## src/rtl/proc_dispatch_unit_pkg.sv

```systemverilog
// proc_dispatch_unit_pkg: opcodes and queue-entry layout shared by the dispatch unit
package proc_dispatch_unit_pkg;

    typedef enum logic [2:0] {
        OP_ADD,
        OP_SUB,
        OP_MUL,
        OP_AND,
        OP_OR,
        OP_XOR,
        OP_LOAD,
        OP_STORE
    } opcode_e;

    localparam int ENTRY_DATA_W = 8;
    localparam int ENTRY_ADDR_W = 12;

    // Entry layout at default widths; the top packs the same field order for any width
    typedef struct packed {
        opcode_e                 op;
        logic [ENTRY_DATA_W-1:0] a;
        logic [ENTRY_DATA_W-1:0] b;
        logic [ENTRY_ADDR_W-1:0] addr;
        logic [ENTRY_DATA_W-1:0] wdata;
    } q_entry_t;

    function automatic logic is_mem(input opcode_e op);
        return op == OP_LOAD || op == OP_STORE;
    endfunction

endpackage

```

## src/rtl/proc_dispatch_unit_op_fifo.sv

```systemverilog
// op_fifo: synchronous FIFO with full/empty flags, power-of-two depth
module op_fifo #(
    parameter int WIDTH = 8,
    parameter int DEPTH = 4
) (
    input  logic             clk,
    input  logic             rst,
    input  logic             push,
    input  logic             pop,
    input  logic [WIDTH-1:0] wdata,
    output logic [WIDTH-1:0] rdata,
    output logic             full,
    output logic             empty
);
    localparam int AW = $clog2(DEPTH);

    logic [WIDTH-1:0] mem_q [DEPTH];
    logic [AW-1:0]    wr_q, wr_d, rd_q, rd_d;
    logic [AW:0]      cnt_q, cnt_d;
    logic             do_push, do_pop;

    assign full  = cnt_q == (AW+1)'(DEPTH);
    assign empty = cnt_q == '0;
    assign rdata = mem_q[rd_q];

    // Blocked requests are dropped here; pointers wrap naturally at a power-of-two depth
    always_comb begin
        do_push = push && !full;
        do_pop  = pop && !empty;
        wr_d    = do_push ? wr_q + 1'b1 : wr_q;
        rd_d    = do_pop ? rd_q + 1'b1 : rd_q;
        cnt_d   = cnt_q + (AW+1)'(do_push) - (AW+1)'(do_pop);
    end

    // Storage array, no reset needed since empty masks stale entries
    always_ff @(posedge clk) begin
        if (do_push) mem_q[wr_q] <= wdata;
    end

    // Pointer and occupancy registers
    always_ff @(posedge clk) begin
        if (rst) begin
            wr_q  <= '0;
            rd_q  <= '0;
            cnt_q <= '0;
        end else begin
            wr_q  <= wr_d;
            rd_q  <= rd_d;
            cnt_q <= cnt_d;
        end
    end

endmodule

```

## src/rtl/proc_dispatch_unit.sv

```systemverilog
// proc_dispatch_unit: queued single-issue dispatcher with internal ALU and retrying cache port
module proc_dispatch_unit
    import proc_dispatch_unit_pkg::*;
#(
    parameter int DATA_W    = 8,
    parameter int ADDR_W    = 12,
    parameter int QDEPTH    = 4,
    parameter int MUL_LAT   = 2,
    parameter int MAX_RETRY = 3
) (
    input  logic                clk,
    input  logic                rst,
    input  logic                op_valid,
    output logic                op_ready,
    input  opcode_e             op_sel,
    input  logic [DATA_W-1:0]   a,
    input  logic [DATA_W-1:0]   b,
    input  logic [ADDR_W-1:0]   addr,
    input  logic [DATA_W-1:0]   wdata,
    output logic                mem_valid,
    output logic                mem_rw,
    output logic [ADDR_W-1:0]   mem_addr,
    output logic [DATA_W-1:0]   mem_wdata,
    input  logic                mem_gnt,
    input  logic                mem_hit,
    input  logic [DATA_W-1:0]   mem_rdata,
    output logic [2*DATA_W-1:0] result,
    output logic                result_valid,
    output opcode_e             result_op,
    output logic                result_err,
    output logic [15:0]         miss_cnt,
    output logic                busy
);
    localparam int QW    = $bits(opcode_e) + 3 * DATA_W + ADDR_W;
    localparam int RES_W = 2 * DATA_W;
    localparam int CW    = $clog2(MUL_LAT + 1);
    localparam int RW    = $clog2(MAX_RETRY + 1);

    typedef enum logic [1:0] {S_IDLE, S_EXEC, S_MEM_REQ, S_RETRY} state_e;

    state_e              state_q, state_d;
    opcode_e             op_q, op_d, result_op_q, result_op_d, h_op;
    logic [DATA_W-1:0]   a_q, a_d, b_q, b_d, wdata_q, wdata_d;
    logic [ADDR_W-1:0]   addr_q, addr_d;
    logic [CW-1:0]       cyc_q, cyc_d;
    logic [RW-1:0]       retry_q, retry_d;
    logic [RES_W-1:0]    result_q, result_d, alu_res;
    logic                result_valid_q, result_valid_d, result_err_q, result_err_d;
    logic [15:0]         miss_cnt_q, miss_cnt_d;
    logic [DATA_W:0]     sum_w, diff_w;
    logic [QW-1:0]       q_wdata, q_rdata;
    logic                q_full, q_empty, q_pop;
    logic [2:0]          h_op_bits;
    logic [DATA_W-1:0]   h_a, h_b, h_wdata;
    logic [ADDR_W-1:0]   h_addr;

    assign q_wdata = {op_sel, a, b, addr, wdata};
    assign {h_op_bits, h_a, h_b, h_addr, h_wdata} = q_rdata;
    assign h_op = opcode_e'(h_op_bits);

    op_fifo #(.WIDTH(QW), .DEPTH(QDEPTH)) u_fifo (
        .clk   (clk),
        .rst   (rst),
        .push  (op_valid),
        .pop   (q_pop),
        .wdata (q_wdata),
        .rdata (q_rdata),
        .full  (q_full),
        .empty (q_empty)
    );

    assign op_ready     = !q_full;
    assign mem_valid    = state_q == S_MEM_REQ;
    assign mem_rw       = op_q == OP_LOAD;
    assign mem_addr     = addr_q;
    assign mem_wdata    = wdata_q;
    assign result       = result_q;
    assign result_valid = result_valid_q;
    assign result_op    = result_op_q;
    assign result_err   = result_err_q;
    assign miss_cnt     = miss_cnt_q;
    assign busy         = state_q != S_IDLE || !q_empty;

    // Unsigned ALU; the extra top bit of sum/diff carries carry-out or borrow
    always_comb begin
        sum_w  = {1'b0, a_q} + {1'b0, b_q};
        diff_w = {1'b0, a_q} - {1'b0, b_q};
        case (op_q)
            OP_ADD:  alu_res = RES_W'(sum_w);
            OP_SUB:  alu_res = RES_W'(diff_w);
            OP_MUL:  alu_res = RES_W'(a_q) * RES_W'(b_q);
            OP_AND:  alu_res = RES_W'(a_q & b_q);
            OP_OR:   alu_res = RES_W'(a_q | b_q);
            OP_XOR:  alu_res = RES_W'(a_q ^ b_q);
            default: alu_res = '0;
        endcase
    end

    // Dispatch FSM: pop in IDLE, execute or run the cache handshake, then complete
    always_comb begin
        state_d        = state_q;
        op_d           = op_q;
        a_d            = a_q;
        b_d            = b_q;
        addr_d         = addr_q;
        wdata_d        = wdata_q;
        cyc_d          = cyc_q;
        retry_d        = retry_q;
        result_d       = result_q;
        result_valid_d = 1'b0;
        result_op_d    = result_op_q;
        result_err_d   = result_err_q;
        miss_cnt_d     = miss_cnt_q;
        q_pop          = 1'b0;
        case (state_q)
            S_IDLE: if (!q_empty) begin
                q_pop   = 1'b1;
                op_d    = h_op;
                a_d     = h_a;
                b_d     = h_b;
                addr_d  = h_addr;
                wdata_d = h_wdata;
                cyc_d   = '0;
                retry_d = '0;
                state_d = is_mem(h_op) ? S_MEM_REQ : S_EXEC;
            end
            S_EXEC: if (op_q != OP_MUL || cyc_q == CW'(MUL_LAT - 1)) begin
                result_d       = alu_res;
                result_valid_d = 1'b1;
                result_op_d    = op_q;
                result_err_d   = 1'b0;
                state_d        = S_IDLE;
            end else begin
                cyc_d = cyc_q + 1'b1;
            end
            S_MEM_REQ: if (mem_gnt && mem_hit) begin
                result_d       = op_q == OP_LOAD ? RES_W'(mem_rdata) : RES_W'(wdata_q);
                result_valid_d = 1'b1;
                result_op_d    = op_q;
                result_err_d   = 1'b0;
                state_d        = S_IDLE;
            end else if (mem_gnt) begin
                miss_cnt_d = miss_cnt_q == 16'hFFFF ? miss_cnt_q : miss_cnt_q + 16'd1;
                retry_d    = retry_q + 1'b1;
                state_d    = S_RETRY;
            end
            S_RETRY: if (retry_q == RW'(MAX_RETRY)) begin
                result_d       = '0;
                result_valid_d = 1'b1;
                result_op_d    = op_q;
                result_err_d   = 1'b1;
                state_d        = S_IDLE;
            end else begin
                state_d = S_MEM_REQ;
            end
            default: state_d = S_IDLE;
        endcase
    end

    // State and datapath registers
    always_ff @(posedge clk) begin
        if (rst) begin
            state_q        <= S_IDLE;
            op_q           <= OP_ADD;
            a_q            <= '0;
            b_q            <= '0;
            addr_q         <= '0;
            wdata_q        <= '0;
            cyc_q          <= '0;
            retry_q        <= '0;
            result_q       <= '0;
            result_valid_q <= 1'b0;
            result_op_q    <= OP_ADD;
            result_err_q   <= 1'b0;
            miss_cnt_q     <= '0;
        end else begin
            state_q        <= state_d;
            op_q           <= op_d;
            a_q            <= a_d;
            b_q            <= b_d;
            addr_q         <= addr_d;
            wdata_q        <= wdata_d;
            cyc_q          <= cyc_d;
            retry_q        <= retry_d;
            result_q       <= result_d;
            result_valid_q <= result_valid_d;
            result_op_q    <= result_op_d;
            result_err_q   <= result_err_d;
            miss_cnt_q     <= miss_cnt_d;
        end
    end

endmodule
```

## config.mk

```make
export PLATFORM = asap7
export DESIGN_NAME = proc_dispatch_unit
export DESIGN_NICKNAME = d
export VERILOG_FILES = /design/src/rtl/proc_dispatch_unit_pkg.sv /design/src/rtl/proc_dispatch_unit_op_fifo.sv /design/src/rtl/proc_dispatch_unit.sv
export SDC_FILE = /design/constraint.sdc
export NUM_CORES = 1
export LEC_CHECK = 0
export ABC_AREA = 1
export BUFFER_PORTS_ARGS = -buffer_cell BUFx2_ASAP7_75t_R
export CAP_MARGIN = 15
export CORE_MARGIN = 1
export CORE_UTILIZATION = 36
export CORNER = WC
export DETAILED_ROUTE_END_ITERATION = 10
export GPL_TIMING_DRIVEN = 0
export PLACE_DENSITY = 0.63
export SKIP_LAST_GASP = 1
export SYNTH_ARGS = -nofsm -noshare
export SYNTH_HDL_FRONTEND = slang
export SYNTH_SLANG_ARGS = --single-unit
```

## constraint.sdc

```tcl
# times in ps, capacitances in fF
create_clock -name clk -period 2360 [get_ports clk]
set_clock_uncertainty 5 [all_clocks]
set_input_delay 118 -clock clk [delete_from_list [all_inputs] [get_ports clk]]
set_output_delay 118 -clock clk [all_outputs]
set_load 0.5 [all_outputs]
```

Word level (Yosys, flattened, before mapping)
Memory sizes are Yosys's and may differ from the RTL's. A register that Yosys moved wholly into a read port is not among the register bits. Index checks and enable logic that the tools add are counted.

$add $sub $neg: 9. $mul: 1. Equal/unequal tests: 24. Muxes and demuxes: 37. Bitwise gates (word level): 6. Reductions and logical operators: 21.

Operators with widths (number): 16-bit one-hot mux with 6 select lines (1); 16-bit 2-to-1 mux (3); 16-bit one-hot mux with 3 select lines (1); 2-bit 2-to-1 mux (12); 3-bit equality test (second input constant) (6); 16-bit by 1-bit adder with 16-bit output (second input constant) (1); 16-bit equality test (second input constant) (1); 8-bit by 8-bit multiplier with 16-bit output (1); 4-bit AND reduction (3); 1-bit 2-to-1 mux (10); 2-bit != test (second input constant) (5); 8-bit by 8-bit adder with 9-bit output (1); 3-bit 2-to-1 mux (3); 3-bit one-hot mux with 3 select lines (1); 8-bit by 8-bit subtractor with 9-bit output (1); 2-bit by 1-bit adder with 2-bit output (second input constant) (4); 8-bit AND (1); 8-bit 2-to-1 mux (1); 8-bit OR (1); 2-bit one-hot mux with 2 select lines (2); 2-bit one-hot mux with 4 select lines (1); 8-bit bitwise XOR (1); 2-bit equality test (second input constant) (3); 3-bit by 2-bit equality test with 1-bit output (second input constant) (2); 18 further kinds (32).

Register bits after elaboration: 89. Memory bits (writable): 156. Output and inout port bits: 61. Memories: 1.

Memories: u_fifo.mem_q (words 4, width 39, rd ports 1, clocked after Yosys merged registers in 1, wr ports 1, RTL line proc_dispatch_unit_op_fifo.sv:17) `logic [WIDTH-1:0] mem_q [DEPTH];`.

Depth between registers and ports, before layout
Gate-level depths: netlist of the first run.

Depth after elaboration: 6. Mapped depth: 20.

Hierarchy
From an unflattened synthesis of the first run, not the netlist that was laid out.

Cell total of the unflattened synthesis: 1692. Area, all modules: 204.893 um2.

Modules (own cells, without submodules): op_fifo (times used 1, cells each 777, area each 102.745 um2, sequential area each 48.114 um2); proc_dispatch_unit (times used 1, cells each 915, area each 102.147 um2, sequential area each 23.911 um2).

Worst setup path before layout of the first run
OpenSTA, ideal clock, no wires.

Path type: reg-to-reg. Start point: register a_q[1]. End point: register result_q[14] (netlist: result[14]). Data arrival time: 919.7 ps. Setup slack: 1405.5 ps. Stages on the path, launching flop included: 21. Cells stage by stage: DFFHQNx1 > BUFx2 > NOR2x1 > XOR2x2 > AO32x1 > BUFx2 > FAx1 > INVx1 > FAx1 > INVx1 > FAx1 > FAx1 > FAx1 > INVx1 > AO21x1 > AO21x1 > AOI21x1 > OAI21x1 > OR2x2 > NAND2x1 > AOI21x1.

Longest elaborated chain between the ends: 4.

RTL lines: from (decl) (RTL line proc_dispatch_unit.sv:43) `logic [DATA_W-1:0] a_q, a_d, b_q, b_d, wdata_q, wdata_d;`; from (signal assigned) (RTL line proc_dispatch_unit.sv:165) `a_q <= '0;`; from (signal assigned) (RTL line proc_dispatch_unit.sv:179) `a_q <= a_d;`; 8-bit by 8-bit multiplier with 16-bit output (RTL line proc_dispatch_unit.sv:91) `OP_MUL: alu_res = RES_W'(a_q) * RES_W'(b_q);`; 16-bit one-hot mux with 6 select lines (RTL line proc_dispatch_unit.sv:88) `case (op_q)`; 16-bit 2-to-1 mux (RTL line proc_dispatch_unit.sv:127) `S_EXEC: if (op_q != OP_MUL || cyc_q == CW'(MUL_LAT - 1)) begin`; 16-bit one-hot mux with 3 select lines (RTL line proc_dispatch_unit.sv:115) `case (state_q)`; to (signal assigned) (RTL line proc_dispatch_unit.sv:185) `result_q <= result_d;`; to (decl) (RTL line proc_dispatch_unit.sv:47) `logic [RES_W-1:0] result_q, result_d, alu_res;`.

Every way passes these cells. The select of a mux whose other input is x is not followed. A chain may end at the register's enable or synchronous reset.

Worst setup path in the final report of the first run
Ends and elaborated chain as after synthesis.

==> summary.txt, run 1 <==
Clocking
  – Post-CTS Resized: 0
  – Clock tree buffer depth: 3
  – Register clock-pin slew on the reported worst setup and hold paths: 23 ps
  – Clock Tree Root: BUFx8
  – Skew-Pair Late Insertion Delay: 126 ps
  – Post-CTS setup buffers: 0
  – CTS H-tree depth: 1
  – Hold buffers post-CTS: 0
  – TritonCTS Sinks: 247
  – CTS tree: done
  – Num CTS Buffers: 16

Global route
  – Largest net degree at the start of global routing: 23
  – Global-route wire length before repair: 6783 µm
  – M4 Track Usage GR: 0.01963
  – M3 GRT Util: 0.1611
  – GR Overflow Total: 0
  – Total track usage: 0.08212
  – GR peak layer: M2
  – M2 GRT Util: 0.2039
  – Vias in the first global route: 12,486

Floorplanning
  – Die Footprint: 643.6 µm²
  – Core area: 541.7 µm²
  – I/O Pins: 113
  – Die H: 25.37 µm
  – Die width: 25.37 µm
  – Row Count: 86
  – Starting Density: 0.3630

Power and ir drop
  – Sequential Power Share: 0.368
  – Worst vdd ir: 0.0008833 V
  – Net Sw Frac: 0.3623
  – Pint: 0.0003497 W
  – Combinational power share: 0.489
  – Cell leakage power: 2557 nW
  – Psw: 0.0002002 W
  – Clock Power Share: 0.143
  – Cell Pwr Density: 2553 mW/mm²

Worst hold path
  – Min-delay worst type: in -> reg
  – Hold Startpoint: b[7]

Logic synthesis
  – Post-synthesis async set-or-reset flop share: 0
  – Main synth FF type: DFFHQNx1
  – Largest family of logic cells by synthesized area: compound AO/OA/AOI/OAI gates
  – Post-Syn Area per Cell: 0.1237 µm²
  – Syn_nets: 1,684
  – Adder-cell share of the synthesized area: 0.04464
  – Synth unique cells: 34
  – Yosys reg bits: 247
  – Cell Area, Synth: 196.6 µm²
  – Syn. warnings: 1
  – Compound-Gate Fraction of Synth Area: 0.2658
  – Sequential share of the synthesized area: 0.3663
  – Post-synthesis simple-gate area fraction: 0.2077
  – XOR/XNOR Fraction of Synth Area: 0.03671
  – Mapped Cells: 1,589

Setup path
  – Reg2reg start: a_q[1]
  – Internal reg-to-reg setup slack: 1275 ps
  – Critical path launch point type: flip-flop
  – Most used cell, CP: FAx1
  – Nature of the critical path endpoint: flip-flop
  – CP delay by family, top: adder cells
  – Worst path cell trace: BUFx2 -> NOR2x1 -> XOR2x2 -> AO32x1 -> BUFx2 -> FAx1 -> INVx1 -> FAx1 -> INVx1 -> FAx1 -> FAx1 -> FAx1 -> INVx1 -> AO21x1 -> AO21x1 -> AOI21x1 -> OAI21x1 -> OR2x2 -> NAND2x1 -> AOI21x1
  – CP Buf/Inv Count: 5
  – CP Class: reg -> reg
  – Crit-path max FO: 10
  – Crit path max-delay cell type: FAx1
  – CP max stage delay: 112 ps
  – Worst setup path start: a_q[1]
  – Arrival @ worst endpoint: 1177 ps
  – CP required: 2452 ps

Timing
  – Fmax: 921.9 MHz
  – Setup TNS: 0 ps
  – Final setup viols: 0
  – Final period utilization: 0.4596
  – Max-slew headroom: 0.4587
  – Worst Tran Pin Value: 173.2 ps
  – RSZ-0062 raised after global routing: false
  – Final Hold Viols: 0
  – Slew Viols, Final: 0
  – Min Clock Period, post-route: 1085 ps

Placed design
  – Final HPWL DP: 3345 µm
  – Port Buf Inserts: 111
  – GPL Wtd Cong: 0.5709
  – DP Cell Count: 1,872

Drt
  – Detail-routed net length per standard cell: 2.322 µm
  – Total vias in the final route: 13,560
  – Drt drc: 0
  – Vias per cell: 7.144
  – Initial DRC count: 272
  – DRT Pass-1 Iters: 4
  – Total wire length: 4407 µm
  – Post-route ant nets: 0

Run
  – Max Cap Viol: 0

Final layout
  – Fillers: 2,639
  – Most frequent cells in the layout: AO21x1, NOR2x1, DFFHQNx1
  – Core Util, Final: 0.3996
  – Final net count: 1,813
  – Most common cell after layout, fill and taps aside: AO21x1
  – Non-filler instance count after layout: 1,898
  – Proportion of layout cells with a drive suffix above 1: 0.2231
  – Area delta synth->final: 10.09%
  – Diode count: 0

Status
  – Status: finished clean
[path summary, 6_finish.rpt]
path | depth (start not counted) | endpoint
worst max-delay path | 20 | result[14]
worst min-delay path | 2 | u_fifo.mem_q[3][27]
worst max register to register | 20 | result[14]
worst min register to register | 1 | miss_cnt[14]
[flip-flops by register name (all words and copies together) (netlist names), 3 cells and up, named ones only]
signal,cells
mem_addr,12
mem_wdata,8
u_fifo.cnt_q,3
miss_cnt,16
result,16
op_q,3
u_fifo.mem_q,156
result_op,3
b_q,8
a_q,8
[final cells by class]
type | instances | area (µm²) | area share
buffer | 106 | 7.902 | 0.03651
clock buffer | 24 | 6.269 | 0.02897
clock inverter | 2 | 0.4520 | 0.002088
inverter | 171 | 7.596 | 0.03510
multi-input combinational | 1065 | 109.1 | 0.5040
sequential | 247 | 72.03 | 0.3328
tap | 172 | 5.016 | 0.02317
timing repair buffer | 111 | 8.092 | 0.03739
[power by group through the flow]
stage | logic [W] | clock network [W] | registers, W
after CTS | 0.000271 | 0.0000798 | 0.000204
final | 0.000270 | 0.0000788 | 0.000204
after global placement | 0.000269 | 0 | 0.000207
after detailed placement | 0.000270 | 0 | 0.000207
after floorplan | 0.000232 | 0 | 0.000203
after global routing | 0.000285 | 0.0000828 | 0.000206
[synth_stat cells, types with 3 or more instances]
cell type / n / area, µm²
NAND3x1: 3 / 0.4811
BUFx2: 96 / 6.998
OA211x2: 3 / 0.3499
AND3x1: 60 / 5.249
AO32x1: 8 / 0.9331
AO21x1: 350 / 30.62
AND2x2: 32 / 2.799
BUFx3: 9 / 0.7873
AOI21x1: 46 / 5.365
DFFHQNx1: 247 / 72.03
OAI22x1: 3 / 0.4374
INVx1: 167 / 7.305
NAND2x2: 3 / 0.4374
FAx1: 43 / 8.777
OAI21x1: 18 / 2.100
AOI211x1: 39 / 6.823
OR2x2: 3 / 0.2624
OR3x1: 10 / 0.8748
NAND2x1: 59 / 5.161
OA21x2: 48 / 4.899
NOR2x1: 281 / 24.58
XNOR2x2: 5 / 0.8019
XOR2x2: 40 / 6.415
[metal layers]
metal / vias up / share of wire / wire length (µm)
M1: 5336 / - / -
M2: 7429 / 0.42 / 1835
M3: 732 / 0.46 / 2049
M4: 59 / 0.096 / 425
M5: 4 / 0.022 / 97
M6: 0 / 0 / 0
M7: - / 0 / 0
[kinds of logic after synthesis]
kind of cell             Yosys count
AO/OA/AOI/OAI                    519
XOR/XNOR                          45
adder cells (fa/ha/maj)           43
buffers and inverters            277
flip-flops                       247
AND/OR/NAND/NOR                  458
[metrics by stage]
stage | instance area (µm²) | hold WS (ps) | total power [W] | setup WS (ps)
floorplan | 196.6 | 70.56 | 0.0004357 | 1405
global placement | 209.7 | 73.11 | 0.0004753 | 1288
detailed placement | 209.7 | 73.19 | 0.0004772 | 1287
CTS | 216.4 | 24.55 | 0.0005549 | 1282
global route | 216.4 | 19.96 | 0.0005745 | 1230
finish | 216.4 | 27.01 | 0.0005525 | 1275
Power figures use the tool's default switching activity.
==> run 2: changes to the inputs <==
clock period = 1122 ps   (was 2360 ps; I/O delays follow)
==> summary.txt, run 2 (same netlist as run 1, synthesis figures left out) <==
Clocking
  – Post-CTS setup buffers: 0
  – Register clock-pin slew on the reported worst setup and hold paths: 21 ps
  – Skew-Pair Late Insertion Delay: 126 ps
  – Clock Tree Root: BUFx8
  – CTS tree: done
  – Post-CTS Resized: 0
  – CTS H-tree depth: 1
  – Clock tree buffer depth: 3
  – TritonCTS Sinks: 247
  – Num CTS Buffers: 16

Drt
  – Detail-routed net length per standard cell: 2.239 µm
  – Drt drc: 0
  – Post-route ant nets: 0
  – Initial DRC count: 253
  – Vias per cell: 7.010
  – DRT Pass-1 Iters: 4
  – Total wire length: 4428 µm
  – Total vias in the final route: 13,866

Setup path
  – Nature of the critical path endpoint: flip-flop
  – CP required: 1214 ps
  – Crit-path max FO: 10
  – Arrival @ worst endpoint: 1162 ps
  – Critical path launch point type: flip-flop
  – CP Class: reg -> reg

Timing
  – Max-slew headroom: 0.4636
  – Fmax: 934.2 MHz
  – Setup TNS: 0 ps
  – Min Clock Period, post-route: 1070 ps
  – RSZ-0062 raised after global routing: false
  – Slew Viols, Final: 0
  – Final period utilization: 0.9540
  – Final Hold Viols: 0
  – Worst Tran Pin Value: 171.6 ps
  – Final setup viols: 0

Final layout
  – Fillers: 2,684
  – Final Cell Area: 222.3 µm²
  – Non-filler instance count after layout: 1,978
  – Most frequent cells in the layout: AO21x1, BUFx2, NOR2x1
  – Area delta synth->final: 13.05%
  – Most common cell after layout, fill and taps aside: AO21x1
  – Diode count: 0
  – Top reg by flops: u_fifo.mem_q
  – Final net count: 1,893
  – Largest register FFs: 156
  – Proportion of layout cells with a drive suffix above 1: 0.2575
  – Multi-input gate area: 109.1 µm²
  – Storage element area: 72.03 µm²

Power and ir drop
  – Worst vdd ir: 0.001861 V
  – Cell leakage power: 2632 nW
  – Cell Pwr Density: 5235 mW/mm²

Placed design
  – Area post-placement: 209.7 µm²
  – Port Buf Inserts: 111
  – GPL Wtd Cong: 0.5709
  – Final HPWL DP: 3345 µm
  – DP Cell Count: 1,872

Global route
  – Vias in the first global route: 12,900
  – Largest net degree at the start of global routing: 23
  – Total track usage: 0.08266
  – GR Overflow Total: 0
  – Global-route wire length before repair: 6877 µm

Floorplanning
  – Die Footprint: 643.6 µm²
  – Starting Density: 0.3630
  – Row Count: 86
  – Core area: 541.7 µm²
  – Die H: 25.37 µm
  – I/O Pins: 113
  – Die width: 25.37 µm

Status
  – Status: finished clean

Run
  – Max Cap Viol: 0

Worst hold path
  – Min-delay worst type: in -> reg
run 2: cell types whose count changed in the layout (fill, tap and decap cells not counted), sizes merged:
| cell | change |
|---|---|
| BUF | +80 |
run 2: worst max-delay path, cell delays in order (launching register included):
cell      delay, ps
DFFHQNx1         99
BUFx2            81
NOR2x1           39
AND2x2           41
FAx1             96
XOR2x2           71
FAx1            104
INVx1            43
OA21x2           44
FAx1             33
FAx1             93
FAx1             66
INVx1            33
AO21x1           35
AO21x1           37
AOI21x1          28
OAI21x1          28
OR2x2            35
NAND2x1          14
AOI21x1          17
run 2: layer usage:
layer	share of wire	global-route usage	wire length, µm	up-vias
M1	-	-	-	5496
M2	0.41	0.2042	1836	7588
M3	0.47	0.1666	2091	722
M4	0.096	0.01903	425	58
M5	0.016	0.01038	73	2
M6	0.00023	0	1	0
M7	0	0	0	-
run 2: area by class of cell:
class                   instances  area share
clock inverters                 2    0.002033
multi-input cells            1065      0.4908
inverters                     171     0.03418
plain buffers                 106     0.03555
clock buffers                  24     0.02821
flip-flops and latches        247      0.3240
well taps                     172     0.02256
repair buffers                191     0.06264
run 2: power breakdown:
group / total, W / switching [W] / internal [W]
Sequential: 0.000428 / 0.0000599 / 0.000367
Combinational: 0.000570 / 0.000290 / 0.000278
Clock: 0.000166 / 0.0000725 / 0.0000930
run 2: worst paths after layout:
check,startpoint,cells after the start,slack (ps),to
hold reg to reg,miss_cnt[14],1,73,miss_cnt[14]
setup / recovery,a_q[1],19,52,result[14]
setup reg to reg,a_q[1],19,52,result[14]
hold / removal,mem_gnt,4,5,retry_q[1]
run 2: what timing repair did:
action	4_1_cts	5_1_grt
hold endpoints to repair	158	0
setup endpoints to repair	0	1
hold buffers	80	0
run 2: per-stage QoR:
stage	util	total power, W	hold slack [ps]	setup WS, ps
floorplan	-	0.0009139	63.83	167.5
global placement	0.3872	0.0009971	73.11	49.86
detailed placement	0.3872	0.001001	73.19	49.16
CTS	0.4103	0.001168	0.4219	43.69
global route	0.4103	0.001209	4.068	10.65
finish	0.4103	0.001163	5.352	51.62
==> run 3: changes to the inputs <==
SYNTH_HIERARCHICAL = 1   (was unset)
SYNTH_MINIMUM_KEEP_SIZE = 0   (was unset)
==> summary.txt, run 3 <==
Status
  – Status: finished clean

Logic synthesis
  – Top cells by area in the synthesized netlist: DFFHQNx1, AO21x1, NOR2x1
  – Syn. warnings: 33
  – Syn_nets: 1,786
  – Commonest cells post-synth: AO21x1, NOR2x1, DFFHQNx1, INVx1, BUFx2
  – Cell taking the most area after synthesis: DFFHQNx1
  – Yosys reg bits: 247
  – Post-synthesis async set-or-reset flop share: 0
  – Cell Area, Synth: 204.9 µm²
  – Main synth FF type: DFFHQNx1
  – Mapped Cells: 1,692
  – Post-Syn Area per Cell: 0.1211 µm²
  – Sequential share of the synthesized area: 0.3515
  – Share of the synthesized area in the top cell type: 0.3515
  – Synth unique cells: 44
  – Most used standard cell by instance count after synthesis: AO21x1

Worst hold path
  – Hold Startpoint: op_valid
  – Hold path endpoint: u_fifo/wr_q[0]
  – Min-delay worst type: in -> reg
  – Hold Path Stages: 4

Setup path
  – Reg2reg start: a_q[2]
  – CP Class: reg -> reg
  – Worst path cell trace: BUFx2 -> NOR2x1 -> XOR2x2 -> AO32x1 -> BUFx2 -> FAx1 -> INVx1 -> FAx1 -> INVx1 -> FAx1 -> FAx1 -> AO221x1 -> NAND2x1 -> AOI21x1 -> AO21x1 -> OR2x2 -> NAND2x1 -> AOI21x1
  – Internal reg-to-reg setup slack: 77 ps
  – Critical path launch point type: flip-flop
  – Crit path max-delay cell type: FAx1
  – Most used cell, CP: FAx1
  – Arrival @ worst endpoint: 1138 ps
  – Reg2reg end: result[13]
  – CP max stage delay: 163 ps
  – CP Buf/Inv Count: 4
  – CP delay by family, top: adder cells
  – CP required: 1215 ps
  – Reg2Reg Depth: 18
  – Nature of the critical path endpoint: flip-flop
  – Crit-path max FO: 10

Power and ir drop
  – Total chip power: 0.001306 W
  – Cell Pwr Density: 5662 mW/mm²
  – Net Sw Frac: 0.3725
  – Clock Power Share: 0.122
  – Sequential Power Share: 0.337
  – Combinational power share: 0.540
  – Worst vdd ir: 0.001932 V
  – Psw: 0.0004866 W
  – Cell leakage power: 2893 nW
  – Pint: 0.0008167 W

Timing
  – Max-slew headroom: 0.3896
  – RSZ-0062 raised after global routing: false
  – Setup WS post-layout: 76.94 ps
  – Final period utilization: 0.9314
  – Slew Viols, Final: 0
  – Final setup viols: 0
  – Worst Tran Pin Value: 195.3 ps
  – Min Clock Period, post-route: 1045 ps
  – Setup TNS: 0 ps
  – Final Hold Viols: 0
  – Fmax: 956.9 MHz

Clocking
  – Clock Tree Root: BUFx8
  – Post-CTS setup buffers: 0
  – Clock tree buffer depth: 3
  – Skew-Pair Late Insertion Delay: 124 ps
  – CTS H-tree depth: 1
  – TritonCTS Sinks: 247
  – Register clock-pin slew on the reported worst setup and hold paths: 23 ps
  – CTS tree: done
  – Post-CTS Resized: 0
  – Num CTS Buffers: 17

Run
  – Max Cap Viol: 0

Drt
  – Drt drc: 0
  – Total vias in the final route: 14,490
  – Vias per cell: 6.933
  – Total wire length: 4699 µm
  – Detail-routed net length per standard cell: 2.248 µm
  – DRT Pass-1 Iters: 4
  – Post-route ant nets: 0
  – Initial DRC count: 367

Placed design
  – Pre-CTS WS: 75.31 ps
  – Port Buf Inserts: 111
  – Final HPWL DP: 3565 µm
  – GPL Wtd Cong: 0.5737

Final layout
  – Proportion of layout cells with a drive suffix above 1: 0.3067
  – Multi-input gate area: 111.1 µm²
  – Diode count: 0
  – Fillers: 2,845
  – Top reg by flops: u_fifo/mem_q
  – Final net count: 1,998
  – Most frequent cells in the layout: AO21x1, BUFx2, NOR2x1
  – Storage element area: 72.03 µm²
  – Most common cell after layout, fill and taps aside: AO21x1
  – Area delta synth->final: 12.60%
  – Largest register FFs: 156

Global route
  – GR Overflow Total: 0
  – Total track usage: 0.08404
  – Global-route wire length before repair: 7269 µm
  – Largest net degree at the start of global routing: 22
  – GR peak layer: M2
  – Vias in the first global route: 13,809
  – M4 Track Usage GR: 0.01793
  – M2 GRT Util: 0.1909
  – M3 GRT Util: 0.1807

Floorplanning
  – Die width: 25.86 µm
  – Die Footprint: 668.5 µm²
  – Starting Density: 0.3621
  – Row Count: 88
  – Core area: 565.8 µm²
  – I/O Pins: 113
  – Die H: 25.86 µm
-- run 3: changes by cell type after synthesis, moves of 10 or more --
cell | previous run | this run
NAND2x1 | 59 | 104
OA211x2 | 3 | 48
AND3x1 | 60 | 20
AOI211x1 | 39 | 2
OR3x1 | 10 | 46
NOR2x1 | 281 | 262
BUFx2 | 96 | 113
BUFx6f | 0 | 11
INVx1 | 167 | 177
NOR2x2 | 2 | 12
-- run 3: routing by layer --
metal / routed length (µm) / part of all wire
M5: 135 / 0.029
M6: 0 / 0
M2: 1826 / 0.39
M4: 378 / 0.080
M7: 0 / 0
M3: 2358 / 0.50
-- run 3: worst reg2reg max path, stage delays in order, from the launching register on --
cell and delay, ps:
DFFHQNx1 92, BUFx2 74, NOR2x1 33, XOR2x2 50, AO32x1 47, BUFx2 35
FAx1 60, INVx1 27, FAx1 62, INVx1 30, FAx1 163, FAx1 97
AO221x1 72, NAND2x1 23, AOI21x1 41, AO21x1 44, OR2x2 33, NAND2x1 14
AOI21x1 17
-- run 3: cells by family (layout without fill, tap and decap cells) --
| family | Yosys count | count (layout) | synth area share |
|---|---|---|---|
| AO/OA/AOI/OAI | 520 | 520 | 0.2446 |
| AND/OR/NAND/NOR | 502 | 502 | 0.2218 |
| buffers and inverters | 338 | 560 | 0.1064 |
| flip-flops | 247 | 247 | 0.3515 |
| adder cells (fa/ha/maj) | 44 | 44 | 0.04312 |
| XOR/XNOR | 41 | 41 | 0.03252 |
-- run 3: worst max path at each step --
| stage | from | endpoint | slack (ps) | depth (start not counted) |
|---|---|---|---|---|
| floorplan | a_q[2] | result[13] | 168 | 18 |
| global placement | a_q[2] | result[13] | 80 | 18 |
| detailed placement | a_q[2] | result[13] | 75 | 18 |
| CTS | a_q[2] | result[13] | 67 | 18 |
| global route | a_q[2] | result[13] | 28 | 18 |
| finish | a_q[2] | result[13] | 77 | 18 |
-- run 3: area by class of cell --
class,instances,area share
clock buffer,21,0.02357
inverter,190,0.03804
tap,176,0.02224
multi-input combinational,1107,0.4814
timing repair buffer,193,0.06098
clock inverter,8,0.005119
sequential,247,0.3122
buffer,148,0.05643
-- run 3: through the flow --
stage,instances,utilization,hold slack (ps),instance area (µm²)
CTS,2090,0.4078,7.763,230.7
global placement,1979,0.3855,81.02,218.1
finish,2090,0.4078,10.53,230.7
floorplan,1692,-,63.82,204.9
global route,2090,0.4078,8.984,230.7
detailed placement,1979,0.3855,81.07,218.1
-- run 3: what timing repair did --
item                                    4_1_cts  5_1_grt
hold buffers                                 82        0
hold endpoints to repair                    170        0
endpoints found under the setup margin        0        0
-- run 3: power groups by stage --
stage	Clock (W)	Sequential [W]	Combinational [W]
6_report	0.000160	0.000441	0.000706
4_1_cts	0.000162	0.000441	0.000706
5_1_grt	0.000168	0.000446	0.000741
3_3_place_gp	0	0.000447	0.000695
2_1_floorplan	0	0.000441	0.000600
3_5_place_dp	0	0.000448	0.000700
